$ cat src/rtl/flags_pkg.sv
// flags_pkg: status flag bit positions and flag vector type
package flags_pkg;
  localparam int FLAG_Z = 0;
  localparam int FLAG_C = 1;
  localparam int FLAG_S = 2;
  localparam int FLAG_O = 3;
  typedef logic [3:0] flags_t;
endpackage

$ cat src/rtl/flag_stack.sv
// flag_stack: small LIFO for saving/restoring status flags
module flag_stack #(
  parameter int DEPTH = 4,
  parameter int W = 4,
  localparam int AW = $clog2(DEPTH)
) (
  input  logic         clk,
  input  logic         reset_n,
  input  logic         push,
  input  logic         pop,
  input  logic [W-1:0] din,
  output logic [W-1:0] top,
  output logic [AW:0]  depth,
  output logic         full,
  output logic         empty
);
  logic [W-1:0] mem [DEPTH];
  logic [AW-1:0] top_idx;
  assign full = depth == (AW+1)'(DEPTH);
  assign empty = depth == '0;
  assign top_idx = depth[AW-1:0] - 1'b1;
  assign top = empty ? '0 : mem[top_idx];
  always_ff @(posedge clk)
    if (push && !full) mem[depth[AW-1:0]] <= din;
  always_ff @(posedge clk)
    if (!reset_n) depth <= '0;
    else if (push && !full) depth <= depth + 1'b1;
    else if (pop && !empty) depth <= depth - 1'b1;
endmodule

$ cat src/rtl/flag_register.sv
// flag_register: derives Z/C/S/O from ALU results and holds them with a save/restore stack
module flag_register
  import flags_pkg::*;
#(
  parameter int WIDTH = 16,
  parameter int STACK_DEPTH = 4,
  localparam int DW = $clog2(STACK_DEPTH) + 1
) (
  input  logic             clk,
  input  logic             reset_n,
  input  logic [WIDTH-1:0] alu_result,
  input  logic [WIDTH-1:0] alu_a,
  input  logic [WIDTH-1:0] alu_b,
  input  logic             alu_carry,
  input  logic             alu_sub,
  input  logic             flag_wr,
  input  logic [3:0]       flag_mask,
  input  logic             flag_push,
  input  logic             flag_pop,
  output flags_t           flags,
  output flags_t           flags_fwd,
  output logic [DW-1:0]    stack_depth,
  output logic             stack_err
);
  flags_t nf, wr_val, top;
  logic full, empty, do_push, do_pop, err_nxt;
  logic ra, rb, rr;
  assign ra = alu_a[WIDTH-1];
  assign rb = alu_b[WIDTH-1];
  assign rr = alu_result[WIDTH-1];
  always_comb begin
    nf = '0;
    nf[FLAG_Z] = alu_result == '0;
    nf[FLAG_C] = alu_carry;
    nf[FLAG_S] = rr;
    nf[FLAG_O] = (alu_sub ? ra != rb : ra == rb) && rr != ra;
  end
  // a colliding push+pop or an impossible push/pop leaves the stack alone
  assign do_push = flag_push && !flag_pop && !full;
  assign do_pop = flag_pop && !flag_push && !empty;
  assign wr_val = flag_wr ? (flag_mask & nf) | (~flag_mask & flags) : flags;
  assign flags_fwd = do_pop ? top : wr_val;
  assign err_nxt = stack_err || (flag_push && flag_pop) ||
                   (flag_push && !flag_pop && full) || (flag_pop && !flag_push && empty);
  flag_stack #(.DEPTH(STACK_DEPTH), .W(4)) u_stack (
    .clk(clk), .reset_n(reset_n), .push(do_push), .pop(do_pop), .din(flags),
    .top(top), .depth(stack_depth), .full(full), .empty(empty)
  );
  always_ff @(posedge clk)
    if (!reset_n) begin
      flags <= '0;
      stack_err <= 1'b0;
    end else begin
      flags <= flags_fwd;
      stack_err <= err_nxt;
    end
endmodule
$ cat config.mk
export PLATFORM = ihp-sg13g2
export DESIGN_NAME = flag_register
export DESIGN_NICKNAME = d
export VERILOG_FILES = /design/src/rtl/flags_pkg.sv /design/src/rtl/flag_stack.sv /design/src/rtl/flag_register.sv
export SDC_FILE = /design/constraint.sdc
export NUM_CORES = 1
export LEC_CHECK = 0
export ABC_CLOCK_PERIOD_IN_PS = 1550
export BUFFER_PORTS_ARGS = -buffer_cell sg13g2_buf_2
export CAP_MARGIN = 20
export CORE_MARGIN = 25
export CORE_UTILIZATION = 42
export CTS_CLUSTER_DIAMETER = 60
export DETAILED_ROUTE_END_ITERATION = 10
export PLACE_DENSITY = 0.81
export SLEW_MARGIN = 20
export SYNTH_ARGS = -nofsm -noshare
export SYNTH_HDL_FRONTEND = slang
export SYNTH_SLANG_ARGS = --single-unit
export TNS_END_PERCENT = 100
$ cat constraint.sdc
create_clock -name clk -period 1.55 [get_ports clk]
set_clock_uncertainty 0.1 [all_clocks]
set_input_delay 0.0775 -clock clk [delete_from_list [all_inputs] [get_ports clk]]
set_output_delay 0.0775 -clock clk [all_outputs]
set_load 0.03 [all_outputs]
==> qor.txt <==
==========================================================================================
Fraction of layout cells with a size suffix above 1                                  0.294
Launching element type of the critical path                                           flop
Pin count of the biggest net entering global routing                                     9
Last weighted congestion value of the routability-driven placer                      0.529
Clock latency on the worst-skew pair                                               0.19 ns
First-pass iteration count of the detailed router                                        4
Sink count of the clock tree                                                            24
Clock edge transition at the registers on the reported setup and hold paths        0.04 ns
Power per cell area                                                            442 mW/mm^2
Outcome                                                                          completed
Part of the Yosys area used for sequential elements                                  0.505
# Taps                                                                                   0
Root Driver                                                                   sg13g2_buf_4
Static Leak                                                                       0.165 uW
Number of antenna violations at the first check in global routing                        0
DRC violation total after the first TritonRoute iteration                              109
Buffers from clock root to sink, at most                                                 2
Flip-flop and latch area                                                      0.00118 sq mm
Count of vias placed by the detailed router                                           1037
Most used cells in the layout excluding fill and tap cells                    sg13g2_buf_2 (40), sg13g2_dfrbpq_1 (24), sg13g2_tiehi (24)
Final Hold Fails                                                                         0
Residual antenna-violating net count after detailed routing                              0
Minimum clock period                                                               1.41 ns
Routed wirelength normalized by instance count                                28.2 microns
Overall die width                                                              124 microns
Slew at the pin closest to its max-slew limit                                     0.309 ns
Xor/xnor share of the synthesized area                                              0.0125
Post-synthesis share of cell area spent on and, or, nand and nor gates               0.160
Arrival time of data at the critical path endpoint                                 1.24 ns
Number of max-capacitance violations reported                                            0
Most frequent standard cell in the layout excluding fill and tap cells        sg13g2_buf_2
Worst Hold Class                                                                    in2reg
HPWL reported at the end of detailed placement                                4140 microns
Via density per instance                                                              5.86
Aggregate routed wire length                                                  4990 microns
TritonCTS clock tree                                                                 built
Placement row count                                                                     19
Class of the most critical setup path                                              reg2out
Syn Std Cell Area                                                             0.00233 sq mm
Synthesized netlist cell count                                                         107
Setup repair after global routing missed its margin                                     no
Effective utilization at floorplan                                                   0.439
Worst path slowest cell                                                       sg13g2_dfrbpq_1
Remaining DRCs                                                                           0
Area grow syn2layout                                                                 25.5%
Final Util                                                                           0.551
Largest fanout on the critical path                                                      7
Largest stage delay on the critical path                                           0.33 ns
H-tree depth                                                                             2
Nets                                                                                   238
Yosys reg bits                                                                          24
Cell chain of the critical path                                               buf_1 > mux4_1 > nor3_1 > nor2_1 > buf_2
Area of the core                                                              0.00531 sq mm
Post-synth cell types                                                                   26
Multi-input combinational cell area                                           0.00108 sq mm
Antenna Diode Count                                                                      0
Multiplexer share of the synthesized area                                            0.229
Buffers and inverters on the worst path                                                  2
Number of max-fanout violations in the final report                                      0
Remaining max-slew budget at the tightest pin                                        0.877
CTS buffer count                                                                         5
Global-route wire length before repair                                        7680 microns
Hold-fix buffer count after cts                                                          1
Total Neg Setup Slack                                                                 0 ns
Overall track demand over capacity in global routing                                0.0459
Largest family of logic cells by synthesized area                             multiplexers
Number of global-route vias before repair                                             1102
Category of the worst setup path capture point                                primary output
Largest voltage drop on the vdd net                                                2550 uV
Total Die Area                                                                0.0155 sq mm
CP Data Required Time                                                              1.37 ns
Post-CTS resize count                                                                    0
Die H                                                                          124 microns
Compound-cell area share of the yosys netlist                                       0.0639
Mean Syn Cell Area                                                              21.8 sq um
# IOs                                                                                   71
Aggregate global routing overflow                                                        0
Number of warnings issued by yosys                                                       1
Crit share post-route                                                                0.913
Final number of setup-violating endpoints                                                0
Top Family by Delay on Critical Path                                            flip-flops
Fill count                                                                             289
Highest achievable clock rate                                                      707 MHz
IO Port Bufs                                                                            40
Post-CTS Setup Bufs                                                                      0
Slew Limit Fails                                                                         0
==========================================================================================
## logic make-up (layout without fill, tap and decap cells)
| group | Yosys count | after routing |
|---|---|---|
| AND/OR/NAND/NOR | 36 | 36 |
| multiplexers | 25 | 25 |
| flip-flops | 24 | 24 |
| AO/OA/AOI/OAI | 14 | 14 |
| buffers and inverters | 5 | 52 |
| XOR/XNOR | 2 | 2 |
| other | 1 | 24 |
## worst register-to-register path, stage by stage (launching register included)
cell,delay [ns]
sg13g2_dfrbpq_1,0.28
sg13g2_nor3_2,0.20
sg13g2_nand3b_1,0.32
sg13g2_mux2_1,0.20
## metrics by stage
stage | setup WS (ns) | instance area, sq um | total power, uW | instances | hold slack, ns
floorplan | 0.397 | 2500 | 998 | 130 | 0.0640
global placement | 0.333 | 2830 | 1050 | 171 | 0.173
detailed placement | 0.317 | 2830 | 1050 | 171 | 0.173
CTS | 0.117 | 2920 | 1300 | 177 | 0.0113
global route | 0.0190 | 2920 | 1340 | 177 | 0.0205
finish | 0.135 | 2920 | 1290 | 177 | 0.0128
## cells in the mapped netlist, drive strengths merged
master | number | share of area
dfrbpq | 24 | 0.50
mux2 | 21 | 0.16
nor2 | 7 | 0.023
nor3 | 6 | 0.036
o21ai | 6 | 0.023
nand2 | 5 | 0.016
a21oi | 4 | 0.016
a221oi | 4 | 0.025
mux4 | 4 | 0.065
nor4 | 4 | 0.019
inv | 3 | 0.0070
nor2b | 3 | 0.012
and2 | 2 | 0.0078
buf | 2 | 0.020
nand2b | 2 | 0.012
nand3 | 2 | 0.0078
and3 | 1 | 0.0055
and4 | 1 | 0.0062
nand3b | 1 | 0.0055
or2 | 1 | 0.0039
or3 | 1 | 0.0055
tiehi | 1 | 0.0031
xnor2 | 1 | 0.0062
xor2 | 1 | 0.0062
## worst paths after layout
check | startpoint | endpoint | slack (ns) | depth (start not counted)
max | u_stack.depth[1] | flags_fwd[0] | 0.14 | 5
min | flag_pop | stack_err | 0.01 | 3
max reg2reg | u_stack.depth[1] | u_stack.mem[0][3] | 0.32 | 3
min reg2reg | u_stack.mem[1][0] | u_stack.mem[1][0] | 0.22 | 1
## registers in the layout (all words and copies together) (netlist names)
register,count
flags,4
stack_err,1
u_stack.depth,3
u_stack.mem,16
## area by class of cell
| class | instances | area share |
|---|---|---|
| flip-flops and latches | 24 | 0.402 |
| multi-input cells | 77 | 0.371 |
| repair buffers | 44 | 0.137 |
| tie cells | 24 | 0.0596 |
| clock buffers | 5 | 0.0248 |
| inverters | 3 | 0.00559 |
## layer usage
layer | up-vias | track usage | part of all wire | routed length [microns]
Metal5 | - | 0 | 0 | 0
Metal4 | 0 | 0 | 0.039 | 194
Metal1 | 541 | - | - | -
Metal3 | 38 | 0.0602 | 0.36 | 1770
Metal2 | 458 | 0.132 | 0.61 | 3020
## power by group
group | internal (uW) | switching [uW] | total, uW
Clock | 119 | 128 | 247
Sequential | 883 | 16.6 | 899
Combinational | 74.8 | 70.7 | 146
No activity file was read; power rests on OpenSTA's default activity.
